The PDK used here is IHP SG13G2 with a modified .lib file: the timing, capacitance and power values were changed, while the .lef, .gds and wire RC files are unchanged. All results below are for the modified .lib, and differ from what the original PDK gives.

<file path="src/rtl/hilo_md_ctrl_pkg.sv">
// Shared encodings and helpers for the multiply/divide sequencer.
package hilo_md_ctrl_pkg;

  localparam int unsigned XLEN      = 32;
  localparam int unsigned DIV_ITERS = 32;
  localparam int unsigned CNT_W     = 5;

  // Multiply/divide operation encodings
  typedef enum logic [1:0] {
    MD_MULT  = 2'd0,
    MD_MULTU = 2'd1,
    MD_DIV   = 2'd2,
    MD_DIVU  = 2'd3
  } md_op_e;

  // Sequencer states
  typedef enum logic [2:0] {
    IDLE = 3'd0,
    MUL  = 3'd1,
    DIV  = 3'd2,
    FIX  = 3'd3,
    DZ   = 3'd4,
    DONE = 3'd5
  } md_state_e;

  // HI/LO result pair
  typedef struct packed {
    logic [XLEN-1:0] hi;
    logic [XLEN-1:0] lo;
  } hilo_t;

  // Two's complement negate
  function automatic logic [XLEN-1:0] neg32(input logic [XLEN-1:0] x);
    return XLEN'(~x + XLEN'(1));
  endfunction

  // Magnitude of a signed word; 0x80000000 maps to 2^31 as unsigned
  function automatic logic [XLEN-1:0] abs32(input logic [XLEN-1:0] x);
    return x[XLEN-1] ? neg32(x) : x;
  endfunction

endpackage

</file>
<file path="src/rtl/hilo_md_ctrl_if.sv">
// Pipeline <-> multiply/divide sequencer handshake and HI/LO write port.
interface hilo_md_ctrl_if;
  import hilo_md_ctrl_pkg::*;

  logic            start;
  md_op_e          op;
  logic [XLEN-1:0] rs_data;
  logic [XLEN-1:0] rt_data;
  logic            flush;
  logic            busy;
  logic            done;
  logic            div_by_zero;
  logic [XLEN-1:0] wHiData;
  logic            whi;
  logic [XLEN-1:0] wLoData;
  logic            wlo;

  modport master (
    output start, op, rs_data, rt_data, flush,
    input  busy, done, div_by_zero, wHiData, whi, wLoData, wlo
  );

  modport slave (
    input  start, op, rs_data, rt_data, flush,
    output busy, done, div_by_zero, wHiData, whi, wLoData, wlo
  );

endinterface

</file>
<file path="src/rtl/hilo_md_ctrl_md_div_core.sv">
// Iterative unsigned 32-bit restoring divider, one quotient bit per step.
module md_div_core
  import hilo_md_ctrl_pkg::*;
(
  input  logic            clk,
  input  logic            rst,
  input  logic            load,
  input  logic            step,
  input  logic [XLEN-1:0] dividend,
  input  logic [XLEN-1:0] divisor,
  output logic [XLEN-1:0] quotient,
  output logic [XLEN-1:0] remainder
);

  logic [XLEN-1:0] rem_q, rem_d;
  logic [XLEN-1:0] quo_q, quo_d;
  logic [XLEN-1:0] dvs_q, dvs_d;
  logic [XLEN:0]   shifted;
  logic            fits;

  // Shift next dividend bit into the partial remainder and trial-subtract
  always_comb begin
    rem_d   = rem_q;
    quo_d   = quo_q;
    dvs_d   = dvs_q;
    shifted = {rem_q, quo_q[XLEN-1]};
    fits    = (shifted >= {1'b0, dvs_q});
    if (load) begin
      rem_d = '0;
      quo_d = dividend;
      dvs_d = divisor;
    end else if (step) begin
      if (fits) begin
        rem_d = XLEN'(shifted - {1'b0, dvs_q});
        quo_d = {quo_q[XLEN-2:0], 1'b1};
      end else begin
        rem_d = shifted[XLEN-1:0];
        quo_d = {quo_q[XLEN-2:0], 1'b0};
      end
    end
  end

  // Divider state registers
  always_ff @(posedge clk) begin
    if (rst) begin
      rem_q <= '0;
      quo_q <= '0;
      dvs_q <= '0;
    end else begin
      rem_q <= rem_d;
      quo_q <= quo_d;
      dvs_q <= dvs_d;
    end
  end

  assign quotient  = quo_q;
  assign remainder = rem_q;

endmodule

</file>
<file path="src/rtl/hilo_md_ctrl.sv">
// Multi-cycle MULT/MULTU/DIV/DIVU sequencer driving the HI/LO write strobes.
module hilo_md_ctrl
  import hilo_md_ctrl_pkg::*;
#(
  parameter int unsigned MUL_CYCLES = 3
)(
  input  logic           clk,
  input  logic           rst,
  hilo_md_ctrl_if.slave  md
);

  md_state_e       state_q, state_d;
  logic [CNT_W-1:0] cnt_q, cnt_d;
  md_op_e          op_q, op_d;
  logic [XLEN-1:0] a_q, a_d;
  logic [XLEN-1:0] b_q, b_d;
  logic            qneg_q, qneg_d;
  logic            rneg_q, rneg_d;
  logic            busy_q, busy_d;
  logic            done_q, done_d;
  logic            dbz_q, dbz_d;
  logic            whi_q, whi_d;
  logic            wlo_q, wlo_d;
  hilo_t           res_q, res_d;

  logic            div_load;
  logic            div_step;
  logic [XLEN-1:0] div_a;
  logic [XLEN-1:0] div_b;
  logic [XLEN-1:0] div_quo;
  logic [XLEN-1:0] div_rem;
  logic            sgn_in;
  logic            sgn_mul;
  logic [2*XLEN-1:0] ma;
  logic [2*XLEN-1:0] mb;
  logic [2*XLEN-1:0] prod;

  md_div_core u_div (
    .clk       (clk),
    .rst       (rst),
    .load      (div_load),
    .step      (div_step),
    .dividend  (div_a),
    .divisor   (div_b),
    .quotient  (div_quo),
    .remainder (div_rem)
  );

  // Product of latched operands; the low 64 bits are exact for both signednesses
  always_comb begin
    sgn_mul = (op_q == MD_MULT);
    ma      = {{XLEN{sgn_mul & a_q[XLEN-1]}}, a_q};
    mb      = {{XLEN{sgn_mul & b_q[XLEN-1]}}, b_q};
    prod    = ma * mb;
  end

  // Divider operands: magnitudes for DIV, raw values for DIVU
  always_comb begin
    sgn_in = (md.op == MD_DIV);
    div_a  = sgn_in ? abs32(md.rs_data) : md.rs_data;
    div_b  = sgn_in ? abs32(md.rt_data) : md.rt_data;
  end

  // Next-state, operand capture and registered output values
  always_comb begin
    state_d  = state_q;
    cnt_d    = cnt_q;
    op_d     = op_q;
    a_d      = a_q;
    b_d      = b_q;
    qneg_d   = qneg_q;
    rneg_d   = rneg_q;
    busy_d   = 1'b0;
    done_d   = 1'b0;
    dbz_d    = 1'b0;
    whi_d    = 1'b0;
    wlo_d    = 1'b0;
    res_d    = '0;
    div_load = 1'b0;
    div_step = 1'b0;

    case (state_q)
      IDLE: begin
        if (md.start && !md.flush) begin
          op_d   = md.op;
          a_d    = md.rs_data;
          b_d    = md.rt_data;
          cnt_d  = '0;
          qneg_d = sgn_in & (md.rs_data[XLEN-1] ^ md.rt_data[XLEN-1]);
          rneg_d = sgn_in & md.rs_data[XLEN-1];
          if (md.op == MD_MULT || md.op == MD_MULTU) begin
            state_d = MUL;
          end else if (md.rt_data == '0) begin
            state_d = DZ;
          end else begin
            state_d  = DIV;
            div_load = 1'b1;
          end
        end
      end
      MUL: begin
        if (cnt_q == CNT_W'(MUL_CYCLES - 1)) begin
          state_d = DONE;
          cnt_d   = '0;
        end else begin
          cnt_d = CNT_W'(cnt_q + CNT_W'(1));
        end
      end
      DIV: begin
        div_step = 1'b1;
        if (cnt_q == CNT_W'(DIV_ITERS - 1)) begin
          state_d = FIX;
          cnt_d   = '0;
        end else begin
          cnt_d = CNT_W'(cnt_q + CNT_W'(1));
        end
      end
      FIX:     state_d = DONE;
      DZ:      state_d = DONE;
      DONE:    state_d = IDLE;
      default: state_d = IDLE;
    endcase

    // Squash: abandon whatever is in flight, nothing is written
    if (md.flush) begin
      state_d = IDLE;
      cnt_d   = '0;
    end

    busy_d = (state_d == MUL) || (state_d == DIV) ||
             (state_d == FIX) || (state_d == DZ);

    // Result lands in the output registers on the edge that enters DONE
    if (state_d == DONE) begin
      done_d = 1'b1;
      case (state_q)
        MUL: begin
          res_d.hi = prod[2*XLEN-1:XLEN];
          res_d.lo = prod[XLEN-1:0];
          whi_d    = 1'b1;
          wlo_d    = 1'b1;
        end
        FIX: begin
          res_d.hi = rneg_q ? neg32(div_rem) : div_rem;
          res_d.lo = qneg_q ? neg32(div_quo) : div_quo;
          whi_d    = 1'b1;
          wlo_d    = 1'b1;
        end
        DZ: begin
          res_d.hi = a_q;
          res_d.lo = '1;
          dbz_d    = 1'b1;
        end
        default: res_d = '0;
      endcase
    end
  end

  // State and output registers
  always_ff @(posedge clk) begin
    if (rst) begin
      state_q <= IDLE;
      cnt_q   <= '0;
      op_q    <= MD_MULT;
      a_q     <= '0;
      b_q     <= '0;
      qneg_q  <= 1'b0;
      rneg_q  <= 1'b0;
      busy_q  <= 1'b0;
      done_q  <= 1'b0;
      dbz_q   <= 1'b0;
      whi_q   <= 1'b0;
      wlo_q   <= 1'b0;
      res_q   <= '0;
    end else begin
      state_q <= state_d;
      cnt_q   <= cnt_d;
      op_q    <= op_d;
      a_q     <= a_d;
      b_q     <= b_d;
      qneg_q  <= qneg_d;
      rneg_q  <= rneg_d;
      busy_q  <= busy_d;
      done_q  <= done_d;
      dbz_q   <= dbz_d;
      whi_q   <= whi_d;
      wlo_q   <= wlo_d;
      res_q   <= res_d;
    end
  end

  // A flush arriving in the DONE cycle must still kill the completion and writes
  assign md.busy        = busy_q;
  assign md.done        = done_q & ~md.flush;
  assign md.div_by_zero = dbz_q & ~md.flush;
  assign md.whi         = whi_q & ~md.flush;
  assign md.wlo         = wlo_q & ~md.flush;
  assign md.wHiData     = md.flush ? '0 : res_q.hi;
  assign md.wLoData     = md.flush ? '0 : res_q.lo;

endmodule

</file>
<file path="src/flat_wrapper.sv">
// flat-port wrapper written by rule: the top's interface ports become plain ports
module hilo_md_ctrl_flat import hilo_md_ctrl_pkg::*;
#(
  parameter int unsigned MUL_CYCLES = 3
)
  (clk, rst, md_start, md_op, md_rs_data, md_rt_data, md_flush, md_busy, md_done, md_div_by_zero, md_wHiData, md_whi, md_wLoData, md_wlo);
  hilo_md_ctrl_if md_i ();
  input  logic clk;
  input  logic rst;
  input wire logic [$bits(md_i.start)-1:0] md_start;
  input wire logic [$bits(md_i.op)-1:0] md_op;
  input wire logic [$bits(md_i.rs_data)-1:0] md_rs_data;
  input wire logic [$bits(md_i.rt_data)-1:0] md_rt_data;
  input wire logic [$bits(md_i.flush)-1:0] md_flush;
  output wire logic [$bits(md_i.busy)-1:0] md_busy;
  output wire logic [$bits(md_i.done)-1:0] md_done;
  output wire logic [$bits(md_i.div_by_zero)-1:0] md_div_by_zero;
  output wire logic [$bits(md_i.wHiData)-1:0] md_wHiData;
  output wire logic [$bits(md_i.whi)-1:0] md_whi;
  output wire logic [$bits(md_i.wLoData)-1:0] md_wLoData;
  output wire logic [$bits(md_i.wlo)-1:0] md_wlo;
  assign md_i.start = md_start;
  assign md_i.op = md_op;
  assign md_i.rs_data = md_rs_data;
  assign md_i.rt_data = md_rt_data;
  assign md_i.flush = md_flush;
  assign md_busy = md_i.busy;
  assign md_done = md_i.done;
  assign md_div_by_zero = md_i.div_by_zero;
  assign md_wHiData = md_i.wHiData;
  assign md_whi = md_i.whi;
  assign md_wLoData = md_i.wLoData;
  assign md_wlo = md_i.wlo;
  hilo_md_ctrl #(.MUL_CYCLES(MUL_CYCLES)) u_core (.clk(clk), .rst(rst), .md(md_i));
endmodule
</file>
<file path="config.mk">
export PLATFORM = ihp-sg13g2
export DESIGN_NAME = hilo_md_ctrl_flat
export DESIGN_NICKNAME = d
export VERILOG_FILES = /design/src/rtl/hilo_md_ctrl_pkg.sv /design/src/rtl/hilo_md_ctrl_if.sv /design/src/rtl/hilo_md_ctrl_md_div_core.sv /design/src/rtl/hilo_md_ctrl.sv /design/src/flat_wrapper.sv
export SDC_FILE = /design/constraint.sdc
export NUM_CORES = 2
export LEC_CHECK = 0
export ABC_AREA = 1
export BUFFER_PORTS_ARGS = -buffer_cell sg13g2_buf_2
export CORE_ASPECT_RATIO = 2
export CORE_MARGIN = 22
export CORE_UTILIZATION = 35
export DETAILED_ROUTE_END_ITERATION = 10
export LIB_FILES = /design/modified/sg13g2_stdcell_typ_1p20V_25C.lib
export SETUP_SLACK_MARGIN = 0.3
export SYNTH_ARGS = -nofsm -noshare
export SYNTH_HDL_FRONTEND = slang
export SYNTH_HIERARCHICAL = 1
export SYNTH_SLANG_ARGS = --single-unit
</file>
<file path="constraint.sdc">
create_clock -name clk -period 13.7 [get_ports clk]
set_input_delay 0.685 -clock clk [delete_from_list [all_inputs] [get_ports clk]]
set_output_delay 0.685 -clock clk [all_outputs]
set_load 0.02 [all_outputs]
</file>
<file path="ihp-sg13g2_excerpts/config.mk">
# Excerpt of ihp-sg13g2/config.mk
# A value set with ?= is a default, which the design's own settings replace.
export DONT_USE_CELLS += \
sg13g2_lgcp_1 \
sg13g2_sighold \
sg13g2_slgcp_1 \
sg13g2_dfrbp_2
export IO_PLACER_V ?= Metal2
export IO_PLACER_H ?= Metal3
export CORE_MARGIN ?= 17.5
export PLACE_DENSITY ?= 0.65
export MIN_ROUTING_LAYER    ?= Metal2
export MAX_ROUTING_LAYER    ?= Metal5
</file>
<file path="ihp-sg13g2_excerpts/tech.lef">
# Excerpt of ihp-sg13g2/lef/sg13g2_tech.lef
LAYER Metal1
  TYPE ROUTING ;
  DIRECTION HORIZONTAL ;
  PITCH 0.42 ;
  WIDTH 0.16 ;
END Metal1
LAYER Metal2
  TYPE ROUTING ;
  DIRECTION VERTICAL ;
  PITCH 0.48 ;
  WIDTH 0.20 ;
END Metal2
LAYER Metal3
  TYPE ROUTING ;
  DIRECTION HORIZONTAL ;
  PITCH 0.42 ;
  WIDTH 0.20 ;
END Metal3
LAYER Metal4
  TYPE ROUTING ;
  DIRECTION VERTICAL ;
  PITCH 0.48 ;
  WIDTH 0.20 ;
END Metal4
LAYER Metal5
  TYPE ROUTING ;
  DIRECTION HORIZONTAL ;
  PITCH 0.42 ;
  WIDTH 0.20 ;
END Metal5
# Excerpt of ihp-sg13g2/lef/sg13g2_stdcell.lef
SITE CoreSite
  CLASS CORE ;
  SIZE 0.48 BY 3.78 ;
END CoreSite
</file>
<file path="ihp-sg13g2_excerpts/setRC.tcl">
# Excerpt of ihp-sg13g2/setRC.tcl
# Resistance in kohm and capacitance in pF, per um of wire. Final timing uses extracted values instead.
set_layer_rc -layer Metal2 -resistance 2.53519E-03 -capacitance 1.69121E-04
set_layer_rc -layer Metal3 -resistance 1.54329E-03 -capacitance 1.82832E-04
set_layer_rc -layer Metal4 -resistance 6.31424E-04 -capacitance 1.66454E-04
set_layer_rc -layer Metal5 -resistance 6.84051E-04 -capacitance 8.57431E-05
set_wire_rc -signal -resistance 2.07259E-03 -capacitance 1.73072E-04
set_wire_rc -clock -resistance 2.48603E-03 -capacitance 1.44812E-04
</file>
<file path="ihp-sg13g2_excerpts/modified/cells.lib">
/* Modified .lib (not the original IHP SG13G2 values) */
/* Excerpt of the modified library that the flow read. It holds, for a selection of cell families,
   the type with the most total area after synthesis. Some cells of the worst setup path after
   layout are included. Delay tables are given for some arcs of that path, cut to the rows and
   columns near its slews and loads. Further tables are examples, with their first few index points
   only. Everything else is left out. */
/* /design/modified/sg13g2_stdcell_typ_1p20V_25C.lib (modified) */
library (sg13g2_stdcell_typ_1p20V_25C) {
  delay_model : table_lookup;
  capacitive_load_unit (1,pf);
  leakage_power_unit : "1pW";
  time_unit : "1ns";
  voltage_unit : "1V";
  nom_voltage : 1.2;
  power_lut_template (POWER_7x7ds1) {
    variable_1 : input_transition_time;
    variable_2 : total_output_net_capacitance;
  }
  lu_table_template (TIMING_DELAY_7x7ds1) {
    variable_1 : input_net_transition;
    variable_2 : total_output_net_capacitance;
  }
  power_lut_template (passive_POWER_7x1ds1) {
    variable_1 : input_transition_time;
  }
  cell (sg13g2_a21oi_1) {
    area : 9.072;
    cell_leakage_power : 90.4368;
    pin (Y) {
      direction : "output";
      function : "!((A1*A2)+B1)";
      timing () {
        related_pin : "A1";
        timing_sense : negative_unate;
        timing_type : combinational;
        cell_rise (TIMING_DELAY_7x7ds1) {
          index_1 ("0.0186, 0.0966, 0.174");
          index_2 ("0.001, 0.0234, 0.039");
          values ( \
            "0.0576995, 0.219805, 0.330545", \
            "0.0893568, 0.259729, 0.370991", \
            "0.106686, 0.293296, 0.405974" \
          );
        }
      }
    }
    pin (A1) {
      direction : "input";
      capacitance : 0.002381;
      rise_capacitance : 0.00235888;
      fall_capacitance : 0.00240312;
    }
    pin (A2) {
      direction : "input";
      capacitance : 0.0024091;
      rise_capacitance : 0.0024457;
      fall_capacitance : 0.0023725;
    }
    pin (B1) {
      direction : "input";
      capacitance : 0.00227385;
      rise_capacitance : 0.00232955;
      fall_capacitance : 0.00221815;
    }
  }
  cell (sg13g2_and2_1) {
    area : 9.072;
    cell_leakage_power : 86.6943;
    pin (X) {
      direction : "output";
      function : "(A*B)";
      timing () {
        related_pin : "A";
        timing_sense : positive_unate;
        timing_type : combinational;
        cell_fall (TIMING_DELAY_7x7ds1) {
          index_1 ("0.0966, 0.174");
          index_2 ("0.001, 0.0234");
          values ( \
            "0.0764469, 0.125162", \
            "0.094225, 0.144302" \
          );
        }
      }
    }
    pin (A) {
      direction : "input";
      capacitance : 0.00239001;
      rise_capacitance : 0.00239171;
      fall_capacitance : 0.0023883;
    }
    pin (B) {
      direction : "input";
      capacitance : 0.00238395;
      rise_capacitance : 0.00243413;
      fall_capacitance : 0.00233378;
    }
  }
  cell (sg13g2_buf_1) {
    area : 7.2576;
    cell_leakage_power : 95.9758;
    pin (X) {
      direction : "output";
      function : "A";
      timing () {
        related_pin : "A";
        timing_sense : positive_unate;
        timing_type : combinational;
        cell_rise (TIMING_DELAY_7x7ds1) {
          index_1 ("0.0966, 0.174, 0.3294");
          index_2 ("0.039, 0.0648, 0.108, 0.18");
          values ( \
            "0.18516, 0.254102, 0.369623, 0.561769", \
            "0.205769, 0.274828, 0.390194, 0.582631", \
            "0.236339, 0.305085, 0.420316, 0.612566" \
          );
        }
      }
    }
    pin (A) {
      direction : "input";
      capacitance : 0.0024671;
      rise_capacitance : 0.00249908;
      fall_capacitance : 0.00243511;
    }
  }
  cell (sg13g2_dfrbpq_1) {
    area : 48.9888;
    cell_leakage_power : 505.411;
    pin (Q) {
      direction : "output";
      function : "IQ";
      timing () {
        related_pin : "CLK";
        timing_sense : non_unate;
        timing_type : rising_edge;
        cell_rise (TIMING_DELAY_7x7ds1) {
          index_1 ("0.0186, 0.0966");
          index_2 ("0.0234, 0.039, 0.0648");
          values ( \
            "0.201616, 0.241034, 0.306435", \
            "0.236329, 0.275852, 0.340928" \
          );
        }
      }
    }
    pin (CLK) {
      direction : "input";
      capacitance : 0.00232653;
      rise_capacitance : 0.00249425;
      fall_capacitance : 0.00213085;
      internal_power () {
        rise_power (passive_POWER_7x1ds1) {
          index_1 ("0.0186, 0.0966");
          values ( \
            "0.0122619, 0.0118332" \
          );
        }
      }
    }
    pin (D) {
      direction : "input";
      capacitance : 0.00119248;
      rise_capacitance : 0.00118401;
      fall_capacitance : 0.00120096;
    }
    pin (RESET_B) {
      direction : "input";
      capacitance : 0.00427279;
      rise_capacitance : 0.00428114;
      fall_capacitance : 0.00426584;
    }
    ff (IQ,IQN) {
      clear : "RESET_B'";
      clocked_on : "CLK";
      next_state : "D";
    }
  }
  cell (sg13g2_inv_1) {
    area : 5.4432;
    cell_leakage_power : 53.5527;
    pin (Y) {
      direction : "output";
      function : "!(A)";
      timing () {
        related_pin : "A";
        timing_sense : negative_unate;
        timing_type : combinational;
        cell_rise (TIMING_DELAY_7x7ds1) {
          index_1 ("0.0186, 0.0966");
          index_2 ("0.001, 0.0234, 0.039");
          values ( \
            "0.0178913, 0.0738603, 0.111479", \
            "0.0346551, 0.11082, 0.149938" \
          );
        }
      }
    }
    pin (A) {
      direction : "input";
      capacitance : 0.00249468;
      rise_capacitance : 0.0025397;
      fall_capacitance : 0.00244967;
    }
  }
  cell (sg13g2_nand2_1) {
    area : 7.2576;
    cell_leakage_power : 63.3716;
    pin (Y) {
      direction : "output";
      function : "!(A*B)";
      timing () {
        related_pin : "B";
        timing_sense : negative_unate;
        timing_type : combinational;
        cell_fall (TIMING_DELAY_7x7ds1) {
          index_1 ("0.174, 0.3294");
          index_2 ("0.0234, 0.039");
          values ( \
            "0.178687, 0.240242", \
            "0.225303, 0.294562" \
          );
        }
      }
    }
    pin (A) {
      direction : "input";
      capacitance : 0.00265506;
      rise_capacitance : 0.00269343;
      fall_capacitance : 0.00261668;
    }
    pin (B) {
      direction : "input";
      capacitance : 0.00273987;
      rise_capacitance : 0.00284835;
      fall_capacitance : 0.00263138;
    }
  }
  cell (sg13g2_nor2_1) {
    area : 7.2576;
    cell_leakage_power : 59.7049;
    pin (Y) {
      direction : "output";
      function : "!(A+B)";
      internal_power () {
        related_pin : "B";
        rise_power (POWER_7x7ds1) {
          index_1 ("0.0186, 0.0966");
          index_2 ("0.001, 0.0234");
          values ( \
            "0.00304878, 0.00361903", \
            "0.00293493, 0.00327331" \
          );
        }
      }
    }
    pin (A) {
      direction : "input";
      capacitance : 0.00352719;
      rise_capacitance : 0.00349413;
      fall_capacitance : 0.00356025;
    }
    pin (B) {
      direction : "input";
      capacitance : 0.00338611;
      rise_capacitance : 0.00347161;
      fall_capacitance : 0.00330059;
    }
  }
  cell (sg13g2_nor2b_2) {
    area : 12.7008;
    pin (Y) {
      direction : "output";
      function : "!(A+!B_N)";
      timing () {
        related_pin : "A";
        timing_sense : negative_unate;
        timing_type : combinational;
        cell_fall (TIMING_DELAY_7x7ds1) {
          index_1 ("0.0186, 0.0966");
          index_2 ("0.001, 0.0468");
          values ( \
            "0.0150391, 0.0571589", \
            "0.0294716, 0.091809" \
          );
        }
      }
    }
    pin (A) {
      direction : "input";
      capacitance : 0.00657911;
      rise_capacitance : 0.00676046;
      fall_capacitance : 0.00639778;
    }
    pin (B_N) {
      direction : "input";
      capacitance : 0.00310935;
      rise_capacitance : 0.00316102;
      fall_capacitance : 0.00305767;
    }
  }
  cell (sg13g2_o21ai_1) {
    area : 9.072;
    cell_leakage_power : 81.0496;
    pin (Y) {
      direction : "output";
      function : "!((A1+A2)*B1)";
      timing () {
        related_pin : "A1";
        timing_sense : negative_unate;
        timing_type : combinational;
        cell_rise (TIMING_DELAY_7x7ds1) {
          index_1 ("0.0186, 0.0966, 0.174");
          index_2 ("0.001, 0.0234");
          values ( \
            "0.0721888, 0.241517", \
            "0.102976, 0.276515", \
            "0.122995, 0.306466" \
          );
        }
      }
    }
    pin (A1) {
      direction : "input";
      capacitance : 0.00296696;
      rise_capacitance : 0.00304848;
      fall_capacitance : 0.00288545;
    }
    pin (A2) {
      direction : "input";
      capacitance : 0.00293973;
      rise_capacitance : 0.00310424;
      fall_capacitance : 0.00277522;
    }
    pin (B1) {
      direction : "input";
      capacitance : 0.00282447;
      rise_capacitance : 0.00290367;
      fall_capacitance : 0.00274528;
    }
  }
  cell (sg13g2_or2_1) {
    area : 9.072;
    cell_leakage_power : 93.0649;
    pin (X) {
      direction : "output";
      function : "(A+B)";
      timing () {
        related_pin : "A";
        timing_sense : positive_unate;
        timing_type : combinational;
        cell_rise (TIMING_DELAY_7x7ds1) {
          index_1 ("0.0186, 0.0966");
          index_2 ("0.001, 0.0234, 0.039");
          values ( \
            "0.054112, 0.117447, 0.159143", \
            "0.0897892, 0.153627, 0.195373" \
          );
        }
      }
    }
    pin (A) {
      direction : "input";
      capacitance : 0.00237;
      rise_capacitance : 0.00236093;
      fall_capacitance : 0.00237906;
    }
    pin (B) {
      direction : "input";
      capacitance : 0.00220524;
      rise_capacitance : 0.002255;
      fall_capacitance : 0.00215546;
    }
  }
  cell (sg13g2_tiehi) {
    area : 7.2576;
    cell_leakage_power : 54.5821;
    pin (L_HI) {
      direction : "output";
      function : "1";
    }
  }
  cell (sg13g2_xnor2_1) {
    area : 14.5152;
    cell_leakage_power : 122.703;
    pin (Y) {
      direction : "output";
      function : "!(A^B)";
      timing () {
        related_pin : "A";
        timing_sense : non_unate;
        timing_type : combinational;
        cell_rise (TIMING_DELAY_7x7ds1) {
          index_1 ("0.0186, 0.0966, 0.174");
          index_2 ("0.001, 0.0234");
          values ( \
            "0.0734347, 0.25166", \
            "0.110616, 0.295087", \
            "0.133714, 0.332595" \
          );
        }
      }
      internal_power () {
        related_pin : "B";
        rise_power (POWER_7x7ds1) {
          index_1 ("0.0186, 0.0966");
          index_2 ("0.001, 0.0234, 0.039");
          values ( \
            "0.00994333, 0.009902, 0.00967641", \
            "0.00952184, 0.0097189, 0.00967101" \
          );
        }
      }
    }
    pin (A) {
      direction : "input";
      capacitance : 0.00657749;
      rise_capacitance : 0.00661633;
      fall_capacitance : 0.00653866;
    }
    pin (B) {
      direction : "input";
      capacitance : 0.00595332;
      rise_capacitance : 0.00597824;
      fall_capacitance : 0.0059284;
    }
  }
}
</file>
(results with the modified .lib)
Cells and area after synthesis, for the excerpt's cell types

Cells by type:

| cell type        | number | area of all instances (um^2) |
|---|---|---|
| nor2_1           | 4,632  | 33,617.2 |
| xnor2_1          | 1,201  | 17,432.8 |
| dfrbpq_1         | 240    | 11,757.3 |
| nand2_1          | 832    | 6,038.3 |
| inv_1            | 960    | 5,225.5 |
| and2_1           | 496    | 4,499.7 |
| a21oi_1          | 367    | 3,329.4 |
| buf_1            | 293    | 2,126.5 |
| o21ai_1          | 163    | 1,478.7 |
| nor2b_2          | 81     | 1,028.8 |
| or2_1            | 12     | 108.9 |
| tiehi            | 2      | 14.5 |
| other types (23) | 2,565  | 27,296.4 |
| all cells        | 11,844 | 113,954.0 |

Slew, load and delay along the final worst setup path

Extracted parasitics: loads include the wires, and delays are computed at the effective capacitance, not at the whole load.

Path type: reg-to-reg
Launch clock arrival: 0.2686 ns

Arc by arc:

| cell type      | timing arc | edge in and out | wire delay to the input (ns) | input transition (ns) | output load (pF) | arc delay (ns) | arrival at the output (ns) |
|---|---|---|---|---|---|---|---|
| dfrbpq_1       | CLK -> Q   | rise -> rise    | 0.0000                       | 0.0248                | 0.0260           | 0.2107         | 0.4793 |
| buf_1          | A -> X     | rise -> rise    | 0.0002                       | 0.1012                | 0.0755           | 0.2829         | 0.7625 |
| buf_1          | A -> X     | rise -> rise    | 0.0011                       | 0.2983                | 0.0488           | 0.2554         | 1.0190 |
| buf_1          | A -> X     | rise -> rise    | 0.0003                       | 0.1961                | 0.0767           | 0.3096         | 1.3288 |
| nand2_1        | B -> Y     | rise -> fall    | 0.0036                       | 0.3033                | 0.0335           | 0.2606         | 1.5930 |
| xnor2_1        | A -> Y     | fall -> fall    | 0.0017                       | 0.2066                | 0.0094           | 0.2347         | 1.8294 |
| and2_1         | A -> X     | fall -> fall    | 0.0001                       | 0.1207                | 0.0096           | 0.1007         | 1.9302 |
| nor2_1         | B -> Y     | fall -> rise    | 0.0001                       | 0.0350                | 0.0134           | 0.0863         | 2.0166 |
| xnor2_1        | A -> Y     | rise -> rise    | 0.0002                       | 0.0956                | 0.0091           | 0.1771         | 2.1939 |
| nor2b_1        | B_N -> Y   | rise -> rise    | 0.0001                       | 0.1536                | 0.0256           | 0.1990         | 2.3930 |
| nor2_1         | B -> Y     | rise -> fall    | 0.0008                       | 0.1718                | 0.0070           | 0.0606         | 2.4544 |
| xnor2_1        | B -> Y     | fall -> rise    | 0.0001                       | 0.0427                | 0.0131           | 0.1744         | 2.6289 |
| (+26 left out) | n/a        | n/a             | n/a                          | n/a                   | n/a              | n/a            | n/a |
| nor2b_2        | A -> Y     | rise -> fall    | 0.0001                       | 0.0657                | 0.0146           | 0.0397         | 6.4776 |
| nor2_1         | B -> Y     | fall -> rise    | 0.0002                       | 0.0307                | 0.0076           | 0.0588         | 6.5365 |
| nor2b_2        | A -> Y     | rise -> fall    | 0.0000                       | 0.0595                | 0.0165           | 0.0402         | 6.5768 |
| nor2_1         | B -> Y     | fall -> rise    | 0.0005                       | 0.0318                | 0.0083           | 0.0621         | 6.6393 |
| nor2b_2        | A -> Y     | rise -> fall    | 0.0001                       | 0.0645                | 0.0147           | 0.0396         | 6.6791 |
| nor2_2         | B -> Y     | fall -> rise    | 0.0001                       | 0.0304                | 0.0080           | 0.0421         | 6.7214 |
| nor2_2         | B -> Y     | rise -> fall    | 0.0000                       | 0.0393                | 0.0094           | 0.0278         | 6.7492 |
| nor2_1         | B -> Y     | fall -> rise    | 0.0001                       | 0.0226                | 0.0044           | 0.0425         | 6.7918 |
| nor2b_1        | A -> Y     | rise -> fall    | 0.0000                       | 0.0413                | 0.0067           | 0.0322         | 6.8241 |
| nor3_2         | C -> Y     | fall -> rise    | 0.0000                       | 0.0280                | 0.0101           | 0.0677         | 6.8918 |
| nor2b_2        | A -> Y     | rise -> fall    | 0.0001                       | 0.0776                | 0.0070           | 0.0334         | 6.9254 |
| nor2_2         | B -> Y     | fall -> rise    | 0.0000                       | 0.0262                | 0.0019           | 0.0269         | 6.9522 |

Arrival: 6.9523 ns
Data required time: 13.8604 ns
Slack: 6.9081 ns

(results with the modified .lib)
==> impl_metrics.json <==
{
  "outcome": "complete, no violations",
  "clk_latency_ps": 290,
  "drv_fanout": 0,
  "coreArea_um2": 325000,
  "leakage_nw": 12100,
  "crit_type": "reg -> reg",
  "pin_count": 139,
  "fillers": 23000,
  "finalHoldViolations": 0,
  "fp.dieW_um": 447,
  "hold_path_class": "reg -> reg",
  "ys.flop_type": "dfrbpq_1",
  "vias": 75500,
  "cts_root_buf": "buf_16",
  "cts_buffer_depth": 3,
  "ant_nets": 0,
  "synth_area_per_cell_um2": 9.62,
  "layout.cells.non_filler": 12200,
  "drive_gt1_share_pct": 4.18,
  "tightest_slew_ps": 948,
  "internal_power_mw": 2.73,
  "critical-path-top-delay-family": "XOR/XNOR gates",
  "fmaxAchievable_ghz": 0.147,
  "skew_ps": 24.3,
  "synth_top_area_share_pct": 29.5,
  "p_switching_mw": 1.85,
  "rows": 213,
  "cts_sinks": 240,
  "synth_area_leaders": "nor2_1 (30%), xnor2_1 (15%), dfrbpq_1 (10%), nor2b_1 (7.7%), nor3_1 (5.3%)",
  "drt_iter0_markers": 6720,
  "setup_tns_ps": 0,
  "wl_per_cell_um": 29.8,
  "tritoncts": "done",
  "n_tap_cell": 0,
  "dpl.cell_count": 12100,
  "metal2_usage_pct": 33.3,
  "slowest_delay_ps": 540,
  "cp.arrival_ps": 6950,
  "pwr-share-seq_pct": 24.4,
  "syn_inst": 11800,
  "syn2layout_area_growth_pct": 1.67,
  "cts_resized": 0,
  "post-synth-top-count-cell": "nor2_1",
  "start_util_pct": 35.1,
  "cap_violations": 0,
  "cts_setup_buffers": 0,
  "worst_path_max_delay_cell": "xnor2_1",
  "slew_headroom_pct": 62.2,
  "use_metal4_pct": 4.83,
  "grt_pass1_vias": 62900,
  "port_buffers": 138,
  "fin_nets": 12200,
  "dp_hpwl_um": 320000,
  "cts.htree.levels": 3,
  "drtPass1Iterations": 5,
  "wl_um": 363000,
  "die_h_um": 851,
  "yosys.area.top_type": "nor2_1",
  "switching_share_pct": 40.3,
  "crit_fanout": 8,
  "powerDensity_nw_per_um2": 39.6,
  "combinationalPowerShare_pct": 59.8,
  "dieArea_um2": 381000,
  "via_per_inst": 6.20,
  "grt_antenna_before_repair": 4,
  "yosysSeqAreaShare_pct": 10.3,
  "critPathRequiredTime_ps": 13860,
  "track_usage_pct": 12.0,
  "synthTopCellsByCount": "nor2_1 (4632), xnor2_1 (1201), nor2b_1 (967)",
  "peakVddDrop_v": 0.00292,
  "cpMostUsedCell": "nor2_1",
  "totalPowerFinal_mw": 4.59,
  "setup_viol": 0,
  "grt_pass1_wl_um": 507000,
  "grt_max_degree": 9,
  "finalCriticalPeriod_ps": 6790,
  "route.detailed.drc": 0,
  "hold_buffers": 0,
  "cts.clk_slew.worst_paths_ps": 20,
  "gr-total-overflow": 0,
  "ys_types": 35,
  "start_kind": "register",
  "grt-busiest-layer": "Metal2",
  "gp_congestion": 0.639,
  "ys_warn_count": 5,
  "metal3_usage_pct": 12.3,
  "power_frac_clock_pct": 15.8,
  "path_buf_inv": 3,
  "synth_seq_cells": 240,
  "cp-end-kind": "register",
  "finalCritPeriodShare_pct": 49.6,
  "synth_area_um2": 114000,
  "slew_viol_final": 0,
  "rsz0062_at_grt": "no",
  "cts-buffers-inserted": 39
}
==> power groups by stage <==
stage          registers [mW]  clock network [mW]  logic (mW)
2_1_floorplan            1.10                   0        2.18
3_3_place_gp             1.13                   0        2.69
3_5_place_dp             1.13                   0        2.71
4_1_cts                  1.12               0.715        2.72
5_1_grt                  1.12               0.743        2.98
6_report                 1.12               0.726        2.74
==> layer usage <==
layer,part of all wire (%),wire length (um)
Metal4,21,76900
Metal2,49,179000
Metal5,0.12,426
Metal3,29,106000
==> layout make-up <==
cell class | instances | area [um^2] | share of cell area, %
multi-input cells | 10000 | 90200 | 77.9
flip-flops and latches | 240 | 11800 | 10.1
inverters | 996 | 5540 | 4.78
repair buffers | 617 | 4730 | 4.08
clock buffers | 41 | 1860 | 1.61
tie cells | 240 | 1740 | 1.50
diodes | 1 | 5.44 | 0.00470
==> cell usage in the layout (no fill, tap or decap), types with 49 or more instances in the layout <==
| cell type | netlist | layout |
|---|---|---|
| nor3_1 | 670 | 670 |
| xor2_1 | 152 | 152 |
| buf_2 | 124 | 138 |
| a22oi_1 | 81 | 81 |
| dfrbpq_1 | 240 | 240 |
| nor2b_2 | 81 | 81 |
| nor2b_1 | 967 | 967 |
| tiehi | 2 | 240 |
| and2_1 | 496 | 496 |
| nand2_1 | 832 | 832 |
| a221oi_1 | 57 | 57 |
| xnor2_1 | 1201 | 1201 |
| o21ai_1 | 163 | 163 |
| nand2b_1 | 57 | 57 |
| nor2_1 | 4632 | 4632 |
| nor3_2 | 49 | 49 |
| a21oi_1 | 367 | 367 |
| nor2_2 | 94 | 94 |
| buf_1 | 293 | 479 |
| inv_1 | 960 | 960 |
==> flip-flops by register name, indices dropped and copies added, names as in the netlist, 2 cells and up <==
signal / flops
u_core/a_q: 32
u_core/b_q: 32
u_core/cnt_q: 5
u_core/op_q: 2
u_core/res_q: 64
u_core/state_q: 3
u_core/u_div/dvs_q: 32
u_core/u_div/quotient: 32
u_core/u_div/remainder: 32
==> metrics by stage <==
| stage | cell area [um^2] | hold slack [ps] | util (%) | setup slack (ps) |
|---|---|---|---|---|
| finish | 116000 | 260 | 35.7 | 6910 |
| floorplan | 116000 | 241 | - | 9100 |
| CTS | 116000 | 260 | 35.7 | 6850 |
| global placement | 114000 | 252 | 35.1 | 6920 |
| global route | 116000 | 277 | 35.7 | 6280 |
| detailed placement | 114000 | 255 | 35.1 | 6890 |
==> path summary, 6_finish.rpt <==
check                         startpoint                     end  slack [ps]  cells after the start
setup / recovery          u_core/b_q[11]        u_core/res_q[62]        6910                     49
hold / removal    u_core/u_div/dvs_q[28]  u_core/u_div/dvs_q[28]         260                      2
setup reg to reg          u_core/b_q[11]        u_core/res_q[62]        6910                     49
hold reg to reg   u_core/u_div/dvs_q[28]  u_core/u_div/dvs_q[28]         260                      2
==> tightest hold or removal path, cell delays in order, from the launching register on <==
cell      delay (ps)
dfrbpq_1         160
nor2_1            40
nor3_1            30
==> cells by family (layout without fill, tap and decap cells) <==
group | after synthesis | in the layout | synth area share, %
buffers and inverters | 1557 | 1654 | 10.5
and+or+nand+nor | 7975 | 7975 | 55.6
DFF | 240 | 240 | 10.3
xor gates and xnor gates | 1353 | 1353 | 17.2
AOI/OAI and AO/OA | 717 | 717 | 6.31
other | 2 | 241 | 0.0127
(Power assumes the default switching activity.)
